**src/rtl/mem_arbiter_pkg.sv**
```systemverilog
// Shared definitions for the two-port memory arbiter: FSM states,
// owner encoding and default bus widths.
package mem_arbiter_pkg;

  localparam int ADDR_W_DEF = 12;
  localparam int DATA_W_DEF = 32;

  // Arbiter FSM: arbitration only happens in ST_IDLE
  typedef enum logic [1:0] {
    ST_IDLE    = 2'd0,
    ST_ISSUE   = 2'd1,
    ST_CAPTURE = 2'd2
  } state_t;

  // Owner encoding; the value doubles as the requester's bit index
  localparam logic OWN_CORE = 1'b0;
  localparam logic OWN_UART = 1'b1;

endpackage

```
**src/rtl/rr_arb2.sv**
```systemverilog
// Two-way round-robin pick. req[0] is the core, req[1] the UART.
// On a tie the requester that was NOT granted most recently wins.
module rr_arb2
  import mem_arbiter_pkg::*;
(
  input  logic [1:0] req,
  input  logic       last_owner,
  output logic [1:0] gnt
);

  // One-hot pick; a lone requester always wins
  always_comb begin
    gnt = 2'b00;
    if (req[0] && req[1]) begin
      if (last_owner == OWN_UART) begin
        gnt = 2'b01;
      end else begin
        gnt = 2'b10;
      end
    end else begin
      gnt = req;
    end
  end

endmodule

```
**src/rtl/mem_arbiter.sv**
```systemverilog
// Arbiter between the core data port and the UART loader in front of a
// single-port synchronous memory. One access at a time: grant in IDLE,
// drive the memory in ISSUE, and for reads return data from CAPTURE.
module mem_arbiter
  import mem_arbiter_pkg::*;
#(
  parameter int ADDR_W = ADDR_W_DEF,
  parameter int DATA_W = DATA_W_DEF
) (
  input  logic              clk,
  input  logic              reset,
  input  logic              core_req,
  input  logic              core_we,
  input  logic [ADDR_W-1:0] core_addr,
  input  logic [DATA_W-1:0] core_wdata,
  input  logic [1:0]        core_mask,
  output logic              core_gnt,
  output logic              core_rvalid,
  output logic [DATA_W-1:0] core_rdata,
  output logic              core_stall,
  input  logic              uart_req,
  input  logic              uart_we,
  input  logic [ADDR_W-1:0] uart_addr,
  input  logic [DATA_W-1:0] uart_wdata,
  input  logic [1:0]        uart_mask,
  output logic              uart_gnt,
  output logic              uart_rvalid,
  output logic [DATA_W-1:0] uart_rdata,
  input  logic              boot_mode,
  output logic              mem_en,
  output logic              mem_str,
  output logic [ADDR_W-1:0] mem_addr,
  output logic [DATA_W-1:0] mem_wdata,
  output logic [1:0]        mem_mask,
  input  logic [DATA_W-1:0] mem_rdata
);

  state_t state_reg;
  logic   owner_reg;
  logic   last_owner_reg;
  logic   we_reg;

  logic [1:0]        eligible;
  logic [1:0]        arb_gnt;
  logic              grant_any;
  logic              win_owner;
  logic              sel_we;
  logic [ADDR_W-1:0] sel_addr;
  logic [DATA_W-1:0] sel_wdata;
  logic [1:0]        sel_mask;
  logic              core_rd_busy;

  // Requests only compete in IDLE and never while reset is held;
  // boot_mode locks the core out so the loader owns the memory.
  assign eligible = (state_reg == ST_IDLE && !reset)
                  ? {uart_req, core_req & ~boot_mode}
                  : 2'b00;

  rr_arb2 u_rr_arb2 (
    .req        (eligible),
    .last_owner (last_owner_reg),
    .gnt        (arb_gnt)
  );

  assign core_gnt  = arb_gnt[0];
  assign uart_gnt  = arb_gnt[1];
  assign grant_any = |arb_gnt;
  assign win_owner = arb_gnt[1] ? OWN_UART : OWN_CORE;

  assign sel_we    = arb_gnt[1] ? uart_we    : core_we;
  assign sel_addr  = arb_gnt[1] ? uart_addr  : core_addr;
  assign sel_wdata = arb_gnt[1] ? uart_wdata : core_wdata;
  assign sel_mask  = arb_gnt[1] ? uart_mask  : core_mask;

  // A granted core read keeps the core stalled until its data returns
  assign core_rd_busy = (state_reg != ST_IDLE) && (owner_reg == OWN_CORE) && !we_reg;
  assign core_stall   = !reset && ((core_req && !core_gnt) ||
                                   (core_gnt && !core_we) ||
                                   core_rd_busy);

  // FSM plus the registered memory command; the command is loaded on the
  // grant edge so it is on the memory pins during ISSUE.
  always_ff @(posedge clk) begin
    if (reset) begin
      state_reg      <= ST_IDLE;
      owner_reg      <= OWN_CORE;
      last_owner_reg <= OWN_UART;
      we_reg         <= 1'b0;
      mem_en         <= 1'b0;
      mem_str        <= 1'b0;
      mem_addr       <= '0;
      mem_wdata      <= '0;
      mem_mask       <= '0;
    end else begin
      mem_en  <= 1'b0;
      mem_str <= 1'b0;
      case (state_reg)
        ST_IDLE: begin
          if (grant_any) begin
            state_reg      <= ST_ISSUE;
            owner_reg      <= win_owner;
            last_owner_reg <= win_owner;
            we_reg         <= sel_we;
            mem_en         <= 1'b1;
            mem_str        <= sel_we;
            mem_addr       <= sel_addr;
            mem_wdata      <= sel_wdata;
            mem_mask       <= sel_mask;
          end
        end
        ST_ISSUE: begin
          state_reg <= we_reg ? ST_IDLE : ST_CAPTURE;
        end
        ST_CAPTURE: begin
          state_reg <= ST_IDLE;
        end
        default: begin
          state_reg <= ST_IDLE;
        end
      endcase
    end
  end

  // Per-requester read return path; index gi matches the owner encoding
  for (genvar gi = 0; gi < 2; gi++) begin : g_ret
    localparam logic OWNER = (gi == 0) ? OWN_CORE : OWN_UART;
    logic [DATA_W-1:0] rdata_reg;
    logic              rvalid_reg;

    // Capture memory data in CAPTURE and hold it until this owner's next read
    always_ff @(posedge clk) begin
      if (reset) begin
        rdata_reg  <= '0;
        rvalid_reg <= 1'b0;
      end else begin
        rvalid_reg <= (state_reg == ST_CAPTURE) && (owner_reg == OWNER);
        if ((state_reg == ST_CAPTURE) && (owner_reg == OWNER)) begin
          rdata_reg <= mem_rdata;
        end
      end
    end
  end

  assign core_rdata  = g_ret[0].rdata_reg;
  assign core_rvalid = g_ret[0].rvalid_reg;
  assign uart_rdata  = g_ret[1].rdata_reg;
  assign uart_rvalid = g_ret[1].rvalid_reg;

endmodule

```
**config.mk**
```make
export PLATFORM = ihp-sg13g2
export DESIGN_NAME = mem_arbiter
export DESIGN_NICKNAME = d
export VERILOG_FILES = /design/src/rtl/mem_arbiter_pkg.sv /design/src/rtl/rr_arb2.sv /design/src/rtl/mem_arbiter.sv
export SDC_FILE = /design/constraint.sdc
export NUM_CORES = 1
export LEC_CHECK = 0
export CORE_UTILIZATION = 40
export DETAILED_ROUTE_END_ITERATION = 8
export DONT_BUFFER_PORTS = 1
export PLACE_DENSITY = 0.67
export SLEW_MARGIN = 20
export SYNTH_ARGS = -nofsm -noshare
export SYNTH_HDL_FRONTEND = slang
export SYNTH_SLANG_ARGS = --single-unit
```
**constraint.sdc**
```tcl
create_clock -name clk -period 0.9 [get_ports clk]
set_clock_uncertainty 0.05 [all_clocks]
set_input_delay 0.135 -clock clk [delete_from_list [all_inputs] [get_ports clk]]
set_output_delay 0.135 -clock clk [all_outputs]
set_load 0.005 [all_outputs]
```
**ihp-sg13g2_excerpts/config.mk**
```make
# From ihp-sg13g2/config.mk (excerpt)
# A value set with ?= is a default, which the design's own settings replace.
export DONT_USE_CELLS += \
sg13g2_lgcp_1 \
sg13g2_sighold \
sg13g2_slgcp_1 \
sg13g2_dfrbp_2
export CORE_MARGIN ?= 17.5
export PLACE_DENSITY ?= 0.65
export MIN_ROUTING_LAYER    ?= Metal2
export MAX_ROUTING_LAYER    ?= Metal5
```
**ihp-sg13g2_excerpts/tech.lef**
```lef
# From ihp-sg13g2/lef/sg13g2_tech.lef (excerpt)
LAYER Metal1
  TYPE ROUTING ;
  DIRECTION HORIZONTAL ;
  PITCH 0.42 ;
  WIDTH 0.16 ;
END Metal1
LAYER Metal2
  TYPE ROUTING ;
  DIRECTION VERTICAL ;
  PITCH 0.48 ;
  WIDTH 0.20 ;
END Metal2
LAYER Metal3
  TYPE ROUTING ;
  DIRECTION HORIZONTAL ;
  PITCH 0.42 ;
  WIDTH 0.20 ;
END Metal3
LAYER Metal4
  TYPE ROUTING ;
  DIRECTION VERTICAL ;
  PITCH 0.48 ;
  WIDTH 0.20 ;
END Metal4
LAYER Metal5
  TYPE ROUTING ;
  DIRECTION HORIZONTAL ;
  PITCH 0.42 ;
  WIDTH 0.20 ;
END Metal5
# From ihp-sg13g2/lef/sg13g2_stdcell.lef (excerpt)
SITE CoreSite
  CLASS CORE ;
  SIZE 0.48 BY 3.78 ;
END CoreSite
```
**ihp-sg13g2_excerpts/setRC.tcl**
```tcl
# From ihp-sg13g2/setRC.tcl (excerpt)
# Resistance in kohm and capacitance in pF, per um of wire. Final timing uses extracted values instead.
set_layer_rc -layer Metal2 -resistance 2.53519E-03 -capacitance 1.69121E-04
set_layer_rc -layer Metal3 -resistance 1.54329E-03 -capacitance 1.82832E-04
set_layer_rc -layer Metal4 -resistance 6.31424E-04 -capacitance 1.66454E-04
set_layer_rc -layer Metal5 -resistance 6.84051E-04 -capacitance 8.57431E-05
set_wire_rc -signal -resistance 2.07259E-03 -capacitance 1.73072E-04
set_wire_rc -clock -resistance 2.48603E-03 -capacitance 1.44812E-04
```
**ihp-sg13g2_excerpts/cells.lib**
```liberty
/* Excerpt of the cell library that the flow read, with its values unchanged. Cells: for some kinds
   of gate, the type with the most instances after synthesis of the first run. Some cells of the
   worst setup path after layout of the first run are included. Delay tables are given for some arcs
   of that path. Everything else is left out. */
/* ihp-sg13g2/lib/sg13g2_stdcell_typ_1p20V_25C.lib */
library (sg13g2_stdcell_typ_1p20V_25C) {
  delay_model : table_lookup;
  capacitive_load_unit (1,pf);
  leakage_power_unit : "1pW";
  time_unit : "1ns";
  voltage_unit : "1V";
  input_threshold_pct_fall : 50;
  input_threshold_pct_rise : 50;
  nom_temperature : 25;
  nom_voltage : 1.2;
  output_threshold_pct_fall : 50;
  output_threshold_pct_rise : 50;
  slew_lower_threshold_pct_fall : 20;
  slew_lower_threshold_pct_rise : 20;
  slew_upper_threshold_pct_fall : 80;
  slew_upper_threshold_pct_rise : 80;
  operating_conditions (sg13g2_stdcell_typ_1p20V_25C) {
    process : 1;
    temperature : 25;
    voltage : 1.2;
  }
  lu_table_template (TIMING_DELAY_7x7ds1) {
    variable_1 : input_net_transition;
    variable_2 : total_output_net_capacitance;
  }
  cell (sg13g2_a21oi_1) {
    area : 9.072;
    cell_leakage_power : 114.477;
    pin (Y) {
      direction : "output";
      function : "!((A1*A2)+B1)";
      max_capacitance : 0.3;
    }
    pin (A1) {
      direction : "input";
      capacitance : 0.00301392;
      rise_capacitance : 0.00298592;
      fall_capacitance : 0.00304192;
    }
    pin (A2) {
      direction : "input";
      capacitance : 0.00304949;
      rise_capacitance : 0.00309582;
      fall_capacitance : 0.00300316;
    }
    pin (B1) {
      direction : "input";
      capacitance : 0.00287829;
      rise_capacitance : 0.0029488;
      fall_capacitance : 0.00280779;
    }
  }
  cell (sg13g2_buf_16) {
    area : 45.36;
    pin (X) {
      direction : "output";
      function : "A";
      max_capacitance : 4.8;
      timing () {
        related_pin : "A";
        timing_sense : positive_unate;
        timing_type : combinational;
        cell_fall (TIMING_DELAY_7x7ds1) {
          index_1 ("0.0186, 0.0966, 0.174, 0.3294, 0.6408, 1.263, 2.5074");
          index_2 ("0.001, 0.3744, 0.624, 1.0368, 1.728, 2.88, 4.8");
          values ( \
            "0.0631229, 0.12956, 0.165312, 0.223308, 0.320019, 0.480939, 0.749005", \
            "0.100157, 0.167888, 0.203552, 0.261638, 0.358405, 0.519348, 0.78702", \
            "0.124746, 0.194519, 0.230303, 0.288416, 0.385101, 0.546034, 0.813954", \
            "0.160312, 0.234926, 0.270804, 0.328902, 0.425571, 0.586231, 0.854067", \
            "0.208986, 0.292811, 0.329244, 0.386726, 0.482565, 0.643289, 0.910704", \
            "0.26891, 0.367907, 0.406347, 0.464199, 0.560185, 0.719694, 0.985989", \
            "0.346639, 0.465055, 0.50836, 0.569306, 0.66554, 0.826143, 1.0922" \
          );
        }
      }
    }
    pin (A) {
      direction : "input";
      capacitance : 0.0170499;
      rise_capacitance : 0.0173358;
      fall_capacitance : 0.016764;
    }
  }
  cell (sg13g2_dfrbpq_1) {
    area : 48.9888;
    cell_leakage_power : 510.516;
    pin (Q) {
      direction : "output";
      function : "IQ";
      max_capacitance : 0.3;
    }
    pin (CLK) {
      direction : "input";
      capacitance : 0.00276968;
      rise_capacitance : 0.00296935;
      fall_capacitance : 0.00253673;
    }
    pin (D) {
      direction : "input";
      capacitance : 0.00141962;
      rise_capacitance : 0.00140953;
      fall_capacitance : 0.00142972;
    }
    pin (RESET_B) {
      direction : "input";
      capacitance : 0.00508666;
      rise_capacitance : 0.00509659;
      fall_capacitance : 0.00507838;
    }
    ff (IQ,IQN) {
      clear : "RESET_B'";
      clocked_on : "CLK";
      next_state : "D";
    }
  }
  cell (sg13g2_dfrbpq_2) {
    area : 50.8032;
    pin (Q) {
      direction : "output";
      function : "IQ";
      max_capacitance : 0.6;
      timing () {
        related_pin : "CLK";
        timing_sense : non_unate;
        timing_type : rising_edge;
        cell_fall (TIMING_DELAY_7x7ds1) {
          index_1 ("0.0186, 0.0966, 0.174, 0.3294, 0.6408, 1.263, 2.5074");
          index_2 ("0.001, 0.0468, 0.078, 0.1296, 0.216, 0.36, 0.6");
          values ( \
            "0.166796, 0.229169, 0.264228, 0.321604, 0.417295, 0.576601, 0.841756", \
            "0.204373, 0.266674, 0.301771, 0.359087, 0.454836, 0.614001, 0.879566", \
            "0.229688, 0.291984, 0.327085, 0.384473, 0.480137, 0.639458, 0.904642", \
            "0.266348, 0.328652, 0.363775, 0.42114, 0.516847, 0.676008, 0.941281", \
            "0.317347, 0.379652, 0.414753, 0.472102, 0.567793, 0.727, 0.992259", \
            "0.386113, 0.448498, 0.483598, 0.540978, 0.636648, 0.795895, 1.06114", \
            "0.47277, 0.535037, 0.570129, 0.627507, 0.723248, 0.882508, 1.14765" \
          );
        }
      }
    }
    pin (CLK) {
      direction : "input";
      capacitance : 0.00277906;
      rise_capacitance : 0.00297907;
      fall_capacitance : 0.00254571;
    }
    pin (D) {
      direction : "input";
      capacitance : 0.00142328;
      rise_capacitance : 0.00141333;
      fall_capacitance : 0.00143324;
    }
    pin (RESET_B) {
      direction : "input";
      capacitance : 0.00513072;
      rise_capacitance : 0.00514108;
      fall_capacitance : 0.00512209;
    }
    ff (IQ,IQN) {
      clear : "RESET_B'";
      clocked_on : "CLK";
      next_state : "D";
    }
  }
  cell (sg13g2_nand2_1) {
    area : 7.2576;
    cell_leakage_power : 81.2456;
    pin (Y) {
      direction : "output";
      function : "!(A*B)";
      max_capacitance : 0.3;
    }
    pin (A) {
      direction : "input";
      capacitance : 0.00288593;
      rise_capacitance : 0.00292764;
      fall_capacitance : 0.00284422;
    }
    pin (B) {
      direction : "input";
      capacitance : 0.00297812;
      rise_capacitance : 0.00309603;
      fall_capacitance : 0.0028602;
    }
  }
  cell (sg13g2_nor2_1) {
    area : 7.2576;
    cell_leakage_power : 82.9235;
    pin (Y) {
      direction : "output";
      function : "!(A+B)";
      max_capacitance : 0.3;
    }
    pin (A) {
      direction : "input";
      capacitance : 0.00304068;
      rise_capacitance : 0.00301218;
      fall_capacitance : 0.00306918;
    }
    pin (B) {
      direction : "input";
      capacitance : 0.00291906;
      rise_capacitance : 0.00299277;
      fall_capacitance : 0.00284534;
    }
  }
  cell (sg13g2_nor3_2) {
    area : 16.3296;
    pin (Y) {
      direction : "output";
      function : "!(A+B+C)";
      max_capacitance : 0.6;
      timing () {
        related_pin : "B";
        timing_sense : negative_unate;
        timing_type : combinational;
        cell_rise (TIMING_DELAY_7x7ds1) {
          index_1 ("0.0186, 0.0966, 0.174, 0.3294, 0.6408, 1.263, 2.5074");
          index_2 ("0.001, 0.0468, 0.078, 0.1296, 0.216, 0.36, 0.6");
          values ( \
            "0.0646975, 0.269395, 0.406645, 0.633352, 1.01275, 1.64505, 2.69874", \
            "0.0892436, 0.298488, 0.43628, 0.663492, 1.04352, 1.67575, 2.72967", \
            "0.103805, 0.324675, 0.46273, 0.689967, 1.07028, 1.70316, 2.75697", \
            "0.121817, 0.374676, 0.516109, 0.744561, 1.12484, 1.75806, 2.81241", \
            "0.144463, 0.459076, 0.61494, 0.853322, 1.23753, 1.87139, 2.92623", \
            "0.178861, 0.584793, 0.771326, 1.04058, 1.44919, 2.09473, 3.1501", \
            "0.233236, 0.762208, 1.00207, 1.33103, 1.8054, 2.50736, 3.5984" \
          );
        }
      }
    }
    pin (A) {
      direction : "input";
      capacitance : 0.00575969;
      rise_capacitance : 0.00569391;
      fall_capacitance : 0.00582547;
    }
    pin (B) {
      direction : "input";
      capacitance : 0.0057518;
      rise_capacitance : 0.00575015;
      fall_capacitance : 0.00575344;
    }
    pin (C) {
      direction : "input";
      capacitance : 0.00557185;
      rise_capacitance : 0.00574315;
      fall_capacitance : 0.00540054;
    }
  }
  cell (sg13g2_o21ai_1) {
    area : 9.072;
    cell_leakage_power : 126.64;
    pin (Y) {
      direction : "output";
      function : "!((A1+A2)*B1)";
      max_capacitance : 0.3;
    }
    pin (A1) {
      direction : "input";
      capacitance : 0.00337155;
      rise_capacitance : 0.00346418;
      fall_capacitance : 0.00327892;
    }
    pin (A2) {
      direction : "input";
      capacitance : 0.0033406;
      rise_capacitance : 0.00352754;
      fall_capacitance : 0.00315366;
    }
    pin (B1) {
      direction : "input";
      capacitance : 0.00320963;
      rise_capacitance : 0.00329962;
      fall_capacitance : 0.00311964;
    }
  }
}
```
Cells and area after synthesis of the first run, for the excerpt's cell types
{ "synth_cells_by_type": {"columns": ["cell", "n", "area_um2"], "rows": [
  ["nand2_1", 129, 936.2],
  ["dfrbpq_1", 119, 5829.7],
  ["a21oi_1", 69, 626.0],
  ["nor2_1", 51, 370.1],
  ["o21ai_1", 48, 435.5],
  ["nor3_2", 1, 16.3],
  ["types not in the excerpt (18)", 173, 1890.6],
  ["total", 590, 10104.4]
]} }

Cell delays on the worst setup path of the routed design of the first run
Extracted parasitics: loads include the wires, and delays are computed at the effective capacitance, not at the whole load.
{ "layout_launch": {"path_type": "register -> register", "launch_clock_arrival_ns": 0.3631} }
{ "layout_arcs": {"columns": ["cell", "arc", "edges", "wire_delay_in_ns", "input_slew_ns", "fanout", "output_load_pF", "cell_delay_ns"], "rows": [
  ["dfrbpq_2", "CLK -> Q", "rise -> fall", 0.0000, 0.0244, 2, 0.0126, 0.1853],
  ["nor3_2", "B -> Y", "fall -> rise", 0.0002, 0.0325, 3, 0.0146, 0.1300],
  ["nand3_1", "A -> Y", "rise -> fall", 0.0003, 0.1229, 2, 0.0077, 0.1212],
  ["buf_2", "A -> X", "fall -> fall", 0.0001, 0.0988, 1, 0.0103, 0.1108],
  ["buf_8", "A -> X", "fall -> fall", 0.0001, 0.0307, 8, 0.0604, 0.0890],
  ["buf_16", "A -> X", "fall -> fall", 0.0010, 0.0373, 6, 0.0417, 0.0792],
  ["buf_8", "A -> X", "fall -> fall", 0.0003, 0.0240, 2, 0.0127, 0.0697],
  ["a221oi_1", "A1 -> Y", "fall -> rise", 0.0001, 0.0205, 1, 0.0090, 0.1793],
  ["nor2_1", "B -> Y", "rise -> fall", 0.0001, 0.1761, 1, 0.0051, 0.0729]
]} }
{ "layout_capture": {"t_arrival_ns": 1.4030, "t_required_ns": 1.0893, "setup_slack_ns": -0.3136} }

==> impl_results.md, run 1 <==
- Switching pwr: 0.00275 W
- Clock-pin slew on the worst setup and hold paths: roughly 0.020 ns
- Tapcell Cnt: 0
- Count leader, synth: nand2_1
- Post-synth top area share: between 50% and 60%
- Num CTS Buffers: 49
- First-pass GRT wire length: 41700 um
- Iteration-0 DRC Markers: 289
- Rows: 41
- Dominant cell type by area after synthesis: dfrbpq_1
- Top post-synthesis cells by count: nand2_1, dfrbpq_1, a21oi_1
- Post-layout util: 63.4%
- CTS tree: done
- RR Startpoint: state_reg[0]
- Core Area: 0.0245 mm^2
- Violated checks: hold timing, fanout limit, setup timing
- Worst Slack Setup Final: -0.314 ns
- Final slew viol count: 0
- Die area: 0.0376 mm^2
- Seq/Total Area, Yosys: just under 60%
- Outcome: finished with violations
- H-tree levels: 5
- F_max: about 800 MHz
- Clock Tree Buf Depth: 3
- Total number of vias: roughly 5.4k
- Final Hold Fails: 108
- Pre-Repair DR Iteration Count: 4
- Mapped cell area: 0.0101 mm^2
- Max Cap Viol: 0
- Crit path max fanout: 8
- PwrDens: 1040 mW/mm^2
- DIE WIDTH: 194 um
- R2R depth: 8
- Clock root cell: buf_8
- Post-Synthesis Cells: 590
- Drt wl/cell: 32.2 um
- Main flop type after synthesis: dfrbpq_1
- Worst setup endpoint: mem_wdata[26]
- Die height: around 190 um
- Number of global-route vias before repair: 5420
- Crit. Startpoint: state_reg[0]
- Slew HR: 92.1%
- Max-fanout violation count: 1
- Startpoint types: flop
- RSZ-0062 raised after global routing: yes
- Layout area overhead: 54.1%
- Comb power frac: 7.5%
- Mean area per synthesized cell: between 15 and 20 um^2
- Final min period: between 1 and 1.5 ns
- Gr ovfl total: 0
- Initial Util: 41.2%
- Post-Route WL: 29600 um
- Final ANT Viol Nets: 0
- Largest cells by area after synthesis: dfrbpq_1, nand2_1, a221oi_1, a21oi_1, o21ai_1
- Layout Nets: between 1k and 1.5k
- Boundary Pins: 248
- Worst Tran Pin Value: just under 0.2 ns
- Worst-Skew Late Latency: 0.36 ns
- Routed wl Metal3: 12900 um
- Sequential share of power: 47.2%
- Largest net degree at the start of global routing: 73
- Worst slack at placement: -0.214 ns
- Tot GR Track Use: 10.0%
- VDD IR max: 0.0172 V
- Critical Path AT: 1.40 ns
- RR Endpoint: mem_wdata[26]
- Non-Filler Instances: ~900
- DP Wirelength: 19100 um
- Worst hold slack: -0.223 ns
- Cell variety after synth: 24
- Hold Crit Class: input port to flop
- Metal2 Routed Length: 15000 um
- P_int: 0.0135 W
- Flop-to-flop setup slack: -0.31 ns
- Post-Place Cells: ~740
- Initial antenna violation count: 0
- Post-DP Area: 0.0115 mm^2
- Share of post-route cells with drive strength above 1: 17.5%
- PortBufs: 0
- DRC: 0
- Setup violators final: 118
- Routability cong.: 0.652
- # clock sinks: 119
- Leak: between 700 and 800 nW
- WL Metal4: 1660 um
- #FFs+latches synth: 119
- Finished Cell Area: approximately 0.016 mm^2
- Ys Warns: 1
- Tcrit/Tclk final: 135%
- Via-per-instance ratio: just under 6
- Clock share of power: 45.4%
- Sw frac: 17.0%
- Worst Path Required: 1.09 ns
- Inserted Diodes: 0
- Crit end category: flop
- Crit path kind: flop to flop
==> logic make-up (layout without fill, tap and decap cells) <==
family	Yosys count	after routing	share of synthesized area, %
simple gates	245	245	19.0
buf+inv	62	274	6.12
other cells	1	119	0.0718
flops	119	119	57.7
compound gates	163	163	17.1
==> worst min path at each step <==
stage / cells after the start / start / slack (ns) / to
6_report: 1 / reset / -0.22 / core_rdata[11]
5_1_grt: 1 / reset / -0.23 / uart_rdata[31]
4_1_cts: 1 / reset / -0.23 / core_rdata[0]
3_5_place_dp: 1 / reset / 0.16 / core_rdata[0]
3_3_place_gp: 1 / reset / 0.16 / uart_rdata[31]
2_1_floorplan: 2 / mem_rdata[0] / 0.19 / core_rdata[0]
==> power by group through the flow <==
stage / logic, W / registers, W / clock network, W
floorplan: 0.000530 / 0.00762 / 0
global placement: 0.000662 / 0.00770 / 0
detailed placement: 0.000685 / 0.00770 / 0
CTS: 0.00106 / 0.00765 / 0.00742
global route: 0.00129 / 0.00767 / 0.00770
finish: 0.00121 / 0.00765 / 0.00736
==> placed cells by master (no fill, tap or decap), types with 2 or more instances in the layout <==
cell	netlist	routed
dlygate4sd3_1	0	105
nand3b_1	2	2
nor2b_2	0	2
o21ai_1	48	48
nor2_2	0	3
and2_1	47	47
nand2_2	0	8
buf_16	0	25
dfrbpq_1	119	115
buf_8	7	67
nor2_1	51	48
nand3_1	4	4
buf_2	23	20
buf_1	23	32
tiehi	1	119
a21oi_1	69	54
a21oi_2	0	15
inv_1	5	12
inv_2	1	2
nand2b_2	0	2
a221oi_1	46	46
dfrbpq_2	0	4
nand2_1	129	121
buf_4	3	10
==> worst max-delay path, cell delays in order (launching register included) <==
cell	delay [ns]
dfrbpq_2	0.19
nor3_2	0.13
nand3_1	0.12
buf_2	0.11
buf_8	0.09
buf_16	0.08
buf_8	0.07
a221oi_1	0.18
nor2_1	0.07
==> what timing repair did <==
| action | in CTS | in global routing |
|---|---|---|
| pin swaps | 34 | 42 |
| hold endpoints to repair | 118 | 109 |
| setup endpoints to repair | 118 | 119 |
| hold buffers | 103 | 2 |
| resized for setup | 42 | 51 |
| setup buffers | 15 | 10 |
==> metrics by stage <==
| stage | hold WS, ns | power [W] | setup TNS (ns) |
|---|---|---|---|
| 3_5_place_dp | 0.164 | 0.00839 | -16.11 |
| 5_1_grt | -0.234 | 0.0167 | -34.15 |
| 3_3_place_gp | 0.164 | 0.00836 | -12.63 |
| 6_report | -0.223 | 0.0162 | -26.11 |
| 2_1_floorplan | 0.191 | 0.00815 | -2.18 |
| 4_1_cts | -0.231 | 0.0161 | -23.26 |
==> cell type report <==
| type | count | area [um^2] |
|---|---|---|
| Clock buffer | 49 | 1500 |
| Clock inverter | 9 | 49.0 |
| Fill cell | 1107 | 8980 |
| Inverter | 6 | 41.7 |
| Multi-Input combinational cell | 408 | 3790 |
| Sequential cell | 119 | 5840 |
| Tie cell | 119 | 864 |
| Timing Repair Buffer | 210 | 3480 |
==> per-layer routing <==
metal   GRT usage, %  part of all wire (%)  vias up
Metal1             -                     -     2658
Metal2          24.6                    51     2521
Metal3          15.7                    44      231
Metal4         0.806                   5.6        0
Metal5             0                     0        -
Note: power is estimated with default switching activity, not from simulation.
==> inputs of run 2 (changes only) <==
--- a/config.mk
+++ b/config.mk
@@ -5,10 +5,14 @@
 export SDC_FILE = /design/constraint.sdc
 export NUM_CORES = 1
 export LEC_CHECK = 0
+export CELL_PAD_IN_SITES_DETAIL_PLACEMENT = 0
+export CELL_PAD_IN_SITES_GLOBAL_PLACEMENT = 1
+export CORE_ASPECT_RATIO = 1.25
 export CORE_UTILIZATION = 40
 export DETAILED_ROUTE_END_ITERATION = 8
 export DONT_BUFFER_PORTS = 1
-export PLACE_DENSITY = 0.67
+export PLACE_DENSITY = 0.81
+export SETUP_SLACK_MARGIN = 0.4
 export SLEW_MARGIN = 20
 export SYNTH_ARGS = -nofsm -noshare
 export SYNTH_HDL_FRONTEND = slang
==> run 2 against run 1 <==
  * The flow still finishes with violations (hold timing, fanout limit, setup timing)
  * Sequential share of layout area grew 0.33 points
  * Die area is 0.18% higher
  * Non-clock buffer count shrank 59
  * Total power increased by 1.0%
  * Flip-flop and latch count is the same
  * Routed wire length shrank 9.3%
  * Critical path type unchanged
  * Highest routed layer unchanged
==> impl_results.md, run 2 (same netlist as run 1, synthesis figures left out) <==
- Worst Tran Pin Value: 0.175 ns (was 0.198 ns)
- Setup violators final: 119 (was 118)
- Crit end category: flop (unchanged)
- CP max-delay cell: dfrbpq_2 (unchanged)
- Crit path max fanout: 6 (was 8)
- Worst Path Required: 1.09 ns (about the same)
- Die height: 213 um (was 194 um)
- Worst hold slack: -0.215 ns (was -0.223 ns)
- RSZ-0062 raised after global routing: yes (unchanged)
- Initial antenna violation count: 0 (unchanged)
- Delay-heaviest family, CP: buffers and inverters (unchanged)
- Max-fanout violation count: 1 (unchanged)
- Die area: 0.0377 mm^2 (was 0.0376 mm^2)
- PwrDens: 1030 mW/mm^2 (was 1040 mW/mm^2)
- Inserted Diodes: 0 (unchanged)
- Max Cap Viol: 0 (unchanged)
- Final Hold Fails: 117 (was 108)
- Via-per-instance ratio: 5.75 (was 5.88)
- CP Buf/Inv Count: 5 (was 4)
- Final ANT Viol Nets: 0 (unchanged)
- DP Wirelength: 19400 um (was 19100 um)
- Hold Crit Class: input port to flop (unchanged)
- Outcome: finished with violations (unchanged)
- Most used cell, CP: buf_16 (was buf_8)
- Gr ovfl total: 0 (unchanged)
- DIE WIDTH: 177 um (was 194 um)
- Worst slack at placement: -0.363 ns (was -0.214 ns)
- Core Area: 0.0246 mm^2 (was 0.0245 mm^2)
- Iteration-0 DRC Markers: 272 (was 289)
- # clock sinks: 119 (unchanged)
- H-tree levels: 5 (unchanged)
- Largest net degree at the start of global routing: 73 (unchanged)
- Drt wl/cell: 31.1 um (was 32.2 um)
- Most frequent cells in the layout: tiehi, dfrbpq_2, nand2_2 (was nand2_1, tiehi, dfrbpq_1)
- Layout area overhead: 58.0% (was 54.1%)
- Final min period: 1.20 ns (was 1.21 ns)
- Cell Chain, Critical Path: nor3_2 > buf_2 > o21ai_1 > buf_4 > buf_16 > buf_16 > buf_1 > a221oi_1 > nor2_1 (was nor3_2 > nand3_1 > buf_2 > buf_8 > buf_16 > buf_8 > a221oi_1 > nor2_1)
- Leak: 717 nW (was 720 nW)
- Routability cong.: 0.616 (was 0.652)
- Tapcell Cnt: 0 (unchanged)
- Worst Slack Setup Final: -0.299 ns (was -0.314 ns)
- Clock Tree Buf Depth: 3 (unchanged)
- Rows: 46 (was 41)
- Crit path kind: flop to flop (unchanged)
- PortBufs: 0 (unchanged)
- Initial Util: 41.0% (was 41.2%)
- Critical Path AT: 1.39 ns (was 1.40 ns)
- Num CTS Buffers: 49 (unchanged)
- Final slew viol count: 0 (unchanged)
- Clock root cell: buf_8 (unchanged)
- Layout Nets: 985 (was 1044)
- Worst-Skew Late Latency: 0.35 ns (was 0.36 ns)
- Tcrit/Tclk final: 133% (was 135%)
- DRC: 0 (unchanged)
- Total number of vias: 4954 (was 5410)
- CP max stage delay: 0.19 ns (about the same)
- Fin Setup TNS: -25.43 ns (was -26.11 ns)
- Number of global-route vias before repair: 5128 (was 5420)
- Tot GR Track Use: 9.18% (was 10.0%)
- Commonest non-fill, non-tap cell in the layout: tiehi (was nand2_1)
- Post-Route WL: 26800 um (was 29600 um)
- Slew HR: 93.0% (was 92.1%)
- Overall power: 0.0164 W (was 0.0162 W)
- Pre-Repair DR Iteration Count: 4 (unchanged)
- Share of post-route cells with drive strength above 1: 47.6% (was 17.5%)
- CTS tree: done (unchanged)
- Post-layout util: 64.8% (was 63.4%)
- Startpoint types: flop (unchanged)
- VDD IR max: 0.0102 V (was 0.0172 V)
- First-pass GRT wire length: 38600 um (was 41700 um)
- Clock-pin slew on the worst setup and hold paths: 0.02 ns (about the same)
- Boundary Pins: 248 (unchanged)
- F_max: 834 MHz (was 824 MHz)
- Violated checks: hold timing, fanout limit, setup timing (unchanged)
## run 2: cell types whose count changed in the layout (fill, tap and decap cells not counted), moves of 5 or more
cell and change:
a21oi_1 -41, a21oi_2 +41, buf_16 +21, buf_2 -5, dfrbpq_1 -111, dfrbpq_2 +111, dlygate4sd3_1 -71, nand2_1 -88
nand2_2 +88
## run 2: path summary, 6_finish.rpt
kind	from	to	slack, ns	cells after the start
setup / recovery	state_reg[0]	mem_wdata[31]	-0.30	9
hold / removal	reset	uart_rdata[10]	-0.21	1
hold reg to reg	we_reg	state_reg[1]	0.24	1
setup reg to reg	state_reg[0]	mem_wdata[31]	-0.30	9
## run 2: area by class of cell
cell class | count | area, um^2
clock buffer | 50 | 1510
clock inverter | 9 | 49.0
fill | 1084 | 8660
inverter | 6 | 56.2
multi-input combinational | 408 | 4330
sequential | 119 | 6040
tie | 119 | 864
timing repair buffer | 151 | 3120
## run 2: per-stage QoR
stage | std cells | hold slack [ns] | cell area [um^2]
global placement | 735 | 0.165 | 11900
floorplan | 708 | 0.184 | 11500
global route | 862 | -0.215 | 16000
detailed placement | 736 | 0.169 | 11900
finish | 862 | -0.215 | 16000
CTS | 851 | -0.220 | 15400
## run 2: worst reg2reg max path: stages (launching register included)
cell and delay, ns:
dfrbpq_2 0.19, nor3_2 0.10, buf_2 0.10, o21ai_1 0.08
buf_4 0.12, buf_16 0.09, buf_16 0.08, buf_1 0.08
a221oi_1 0.12, nor2_1 0.07
## run 2: metal layers
| metal | routed length, um | vias to the layer above | track usage, % |
|---|---|---|---|
| Metal1 | - | 2530 | - |
| Metal2 | 14400 | 2311 | 23.2 |
| Metal5 | 0 | - | 0 |
| Metal4 | 600 | 0 | 0.202 |
| Metal3 | 11900 | 113 | 14.2 |
## run 2: report_power, final
| group | internal [W] | switching [W] |
|---|---|---|
| clock | 0.00530 | 0.00208 |
| combinational | 0.000747 | 0.000536 |
| sequential | 0.00757 | 0.000159 |
## run 2: repair_timing
item                       4_1_cts  5_1_grt
hold endpoints to repair       117      117
resized for setup              230       74
hold buffers                    29        5
setup endpoints to repair      236      236
setup buffers                   27        6
pin swaps                       76       29
==> inputs of run 3 (changes only) <==
--- a/config.mk
+++ b/config.mk
@@ -7,7 +7,7 @@
 export LEC_CHECK = 0
 export CELL_PAD_IN_SITES_DETAIL_PLACEMENT = 0
 export CELL_PAD_IN_SITES_GLOBAL_PLACEMENT = 1
-export CORE_ASPECT_RATIO = 1.25
+export CORE_ASPECT_RATIO = 1.4
 export CORE_UTILIZATION = 40
 export DETAILED_ROUTE_END_ITERATION = 8
 export DONT_BUFFER_PORTS = 1
==> run 3 against run 2 <==
  * The flow still finishes with violations (hold timing, fanout limit, setup timing)
  * First-iteration DRC count increased by 14%
  * Hold slack got worse by 0.0023 ns
  * Non-clock buffer count decreased by 1
  * Core utilization decreased by 0.72 points
  * Routed wire length increased by 2.3%
  * Total power decreased by 0.13%
  * Global-route usage increased by 0.41 points
  * Worst setup slack improved by 0.020 ns
  * Flip-flop and latch count unchanged
  * Maximum frequency increased by 1.7%
  * Largest cell class unchanged
==> impl_results.md, run 3 (same netlist as run 1, synthesis figures left out) <==
- Worst Slack Setup Final: -0.279 ns (was -0.299 ns)
- Largest net degree at the start of global routing: 73 (unchanged)
- Boundary Pins: 248 (unchanged)
- Leak: 730 nW (was 717 nW)
- Number of global-route vias before repair: 5220 (was 5128)
- VDD IR max: 0.0140 V (was 0.0102 V)
- CTS tree: done (unchanged)
- Tcrit/Tclk final: 131% (was 133%)
- Max Cap Viol: 0 (unchanged)
- H-tree levels: 5 (unchanged)
- Gr ovfl total: 0 (unchanged)
- Crit path kind: flop to primary output (was flop to flop)
- Final slew viol count: 0 (unchanged)
- Setup violators final: 119 (unchanged)
- GR Util Metal3: 14.7% (was 14.2%)
- Hold Crit Class: input port to flop (unchanged)
- Total number of vias: 5108 (was 4954)
- Max-fanout violation count: 1 (unchanged)
- Layer with the highest usage: Metal2 (unchanged)
- Critical Path AT: 0.99 ns (was 1.39 ns)
- Num CTS Buffers: 49 (unchanged)
- Fin Setup TNS: -19.92 ns (was -25.43 ns)
- Final min period: 1.18 ns (was 1.20 ns)
- Crit path max fanout: 3 (was 6)
- Drt wl/cell: 31.9 um (was 31.1 um)
- Rows: 49 (was 46)
- Worst-Skew Late Latency: 0.36 ns (was 0.35 ns)
- PortBufs: 0 (unchanged)
- Initial Util: 40.7% (was 41.0%)
- PwrDens: 1030 mW/mm^2 (about the same)
- Layout area overhead: 57.4% (was 58.0%)
- Die height: 223 um (was 213 um)
- Non-Filler Instances: 861 (was 862)
- Tot GR Track Use: 9.59% (was 9.18%)
- Outcome: finished with violations (unchanged)
- Clock Tree Buf Depth: 3 (unchanged)
- Startpoint types: flop (unchanged)
- DP Wirelength: 18900 um (was 19400 um)
- Layout Nets: 984 (was 985)
- Core Area: 0.0248 mm^2 (was 0.0246 mm^2)
- Clock root cell: buf_8 (unchanged)
- R2R depth: 10 (was 9)
- Metal4 Usage GRT: 0.231% (was 0.202%)
- Tapcell Cnt: 0 (unchanged)
- Via-per-instance ratio: 5.93 (was 5.75)
- Post-Route WL: 27500 um (was 26800 um)
- Post-DP Area: 0.0118 mm^2 (was 0.0119 mm^2)
- Most frequent cells in the layout: tiehi, dfrbpq_2, nand2_2 (unchanged)
- First-pass GRT wire length: 40200 um (was 38600 um)
- Routed wl Metal3: 11900 um (about the same)
- Worst hold slack: -0.217 ns (was -0.215 ns)
- Final Hold Fails: 117 (unchanged)
- F_max: 848 MHz (was 834 MHz)
- Routability cong.: 0.646 (was 0.616)
- Hold depth: 1 (unchanged)
- DIE WIDTH: 169 um (was 177 um)
- Clock-pin slew on the worst setup and hold paths: 0.02 ns (about the same)
- WL Metal4: 998 um (was 600 um)
- Violated checks: hold timing, fanout limit, setup timing (unchanged)
- Post-Place Cells: 737 (was 736)
- Die area: 0.0378 mm^2 (was 0.0377 mm^2)
- Inserted Diodes: 0 (unchanged)
- Final ANT Viol Nets: 0 (unchanged)
- Slew HR: 93.3% (was 93.0%)
- Pre-Repair DR Iteration Count: 4 (unchanged)
- Worst Path Required: 0.71 ns (was 1.09 ns)
- RSZ-0062 raised after global routing: yes (unchanged)
- Iteration-0 DRC Markers: 309 (was 272)
- Finished Cell Area: 0.0159 mm^2 (was 0.0160 mm^2)
- Metal2 Routed Length: 14600 um (was 14400 um)
- Commonest non-fill, non-tap cell in the layout: tiehi (unchanged)
- DRC: 0 (unchanged)
- Metal2 Use GR: 24.6% (was 23.2%)
- # clock sinks: 119 (unchanged)
- Worst Tran Pin Value: 0.169 ns (was 0.175 ns)
- Crit end category: primary output (was flop)
- Share of post-route cells with drive strength above 1: 49.5% (was 47.6%)
- Initial antenna violation count: 0 (unchanged)
- Overall power: 0.0164 W (about the same)
## run 3: area by class of cell
class                           instances  area (um^2)
Fill cell                            1104         8900
Sequential cell                       119         6040
Multi-Input combinational cell        408         4410
Timing Repair Buffer                  150         2970
Clock buffer                           50         1510
Tie cell                              119          864
Inverter                                6         58.1
Clock inverter                          9         49.0
## run 3: final timing paths
check / start / end / slack (ns)
max: state_reg[1] / core_gnt / -0.28
min: reset / core_rdata[8] / -0.22
max reg2reg: state_reg[1] / mem_wdata[23] / -0.27
min reg2reg: we_reg / state_reg[1] / 0.23
## run 3: per-layer routing
layer   part of all wire [%]  vias up
Metal1                     -     2533
Metal2                    53     2423
Metal3                    43      152
Metal4                   3.6        0
Metal5                     0        -
## run 3: power by group
| group | internal [W] | switching, W |
|---|---|---|
| registers | 0.00757 | 0.000150 |
| clock network | 0.00530 | 0.00215 |
| logic | 0.000675 | 0.000525 |
| total | 0.0135 | 0.00283 |
## run 3: critical path: stages (launching register included)
cell,delay (ns)
dfrbpq_2,0.19
nor3_2,0.11
buf_2,0.10
buf_1,0.06
and3_2,0.17
## run 3: stage by stage
stage / worst slack (ns) / utilization, %
floorplan: -0.0613 / -
global placement: -0.149 / 47.7
detailed placement: -0.190 / 47.7
CTS: -0.295 / 61.5
global route: -0.363 / 64.1
finish: -0.279 / 64.1
## run 3: what timing repair did
action | in CTS | in global routing
resized for setup | 262 | 56
endpoints found under the hold margin | 117 | 117
endpoints found under the setup margin | 236 | 236
cloned | 0 | 0
hold buffers | 33 | 5
setup buffers | 16 | 11
pin swaps | 77 | 43
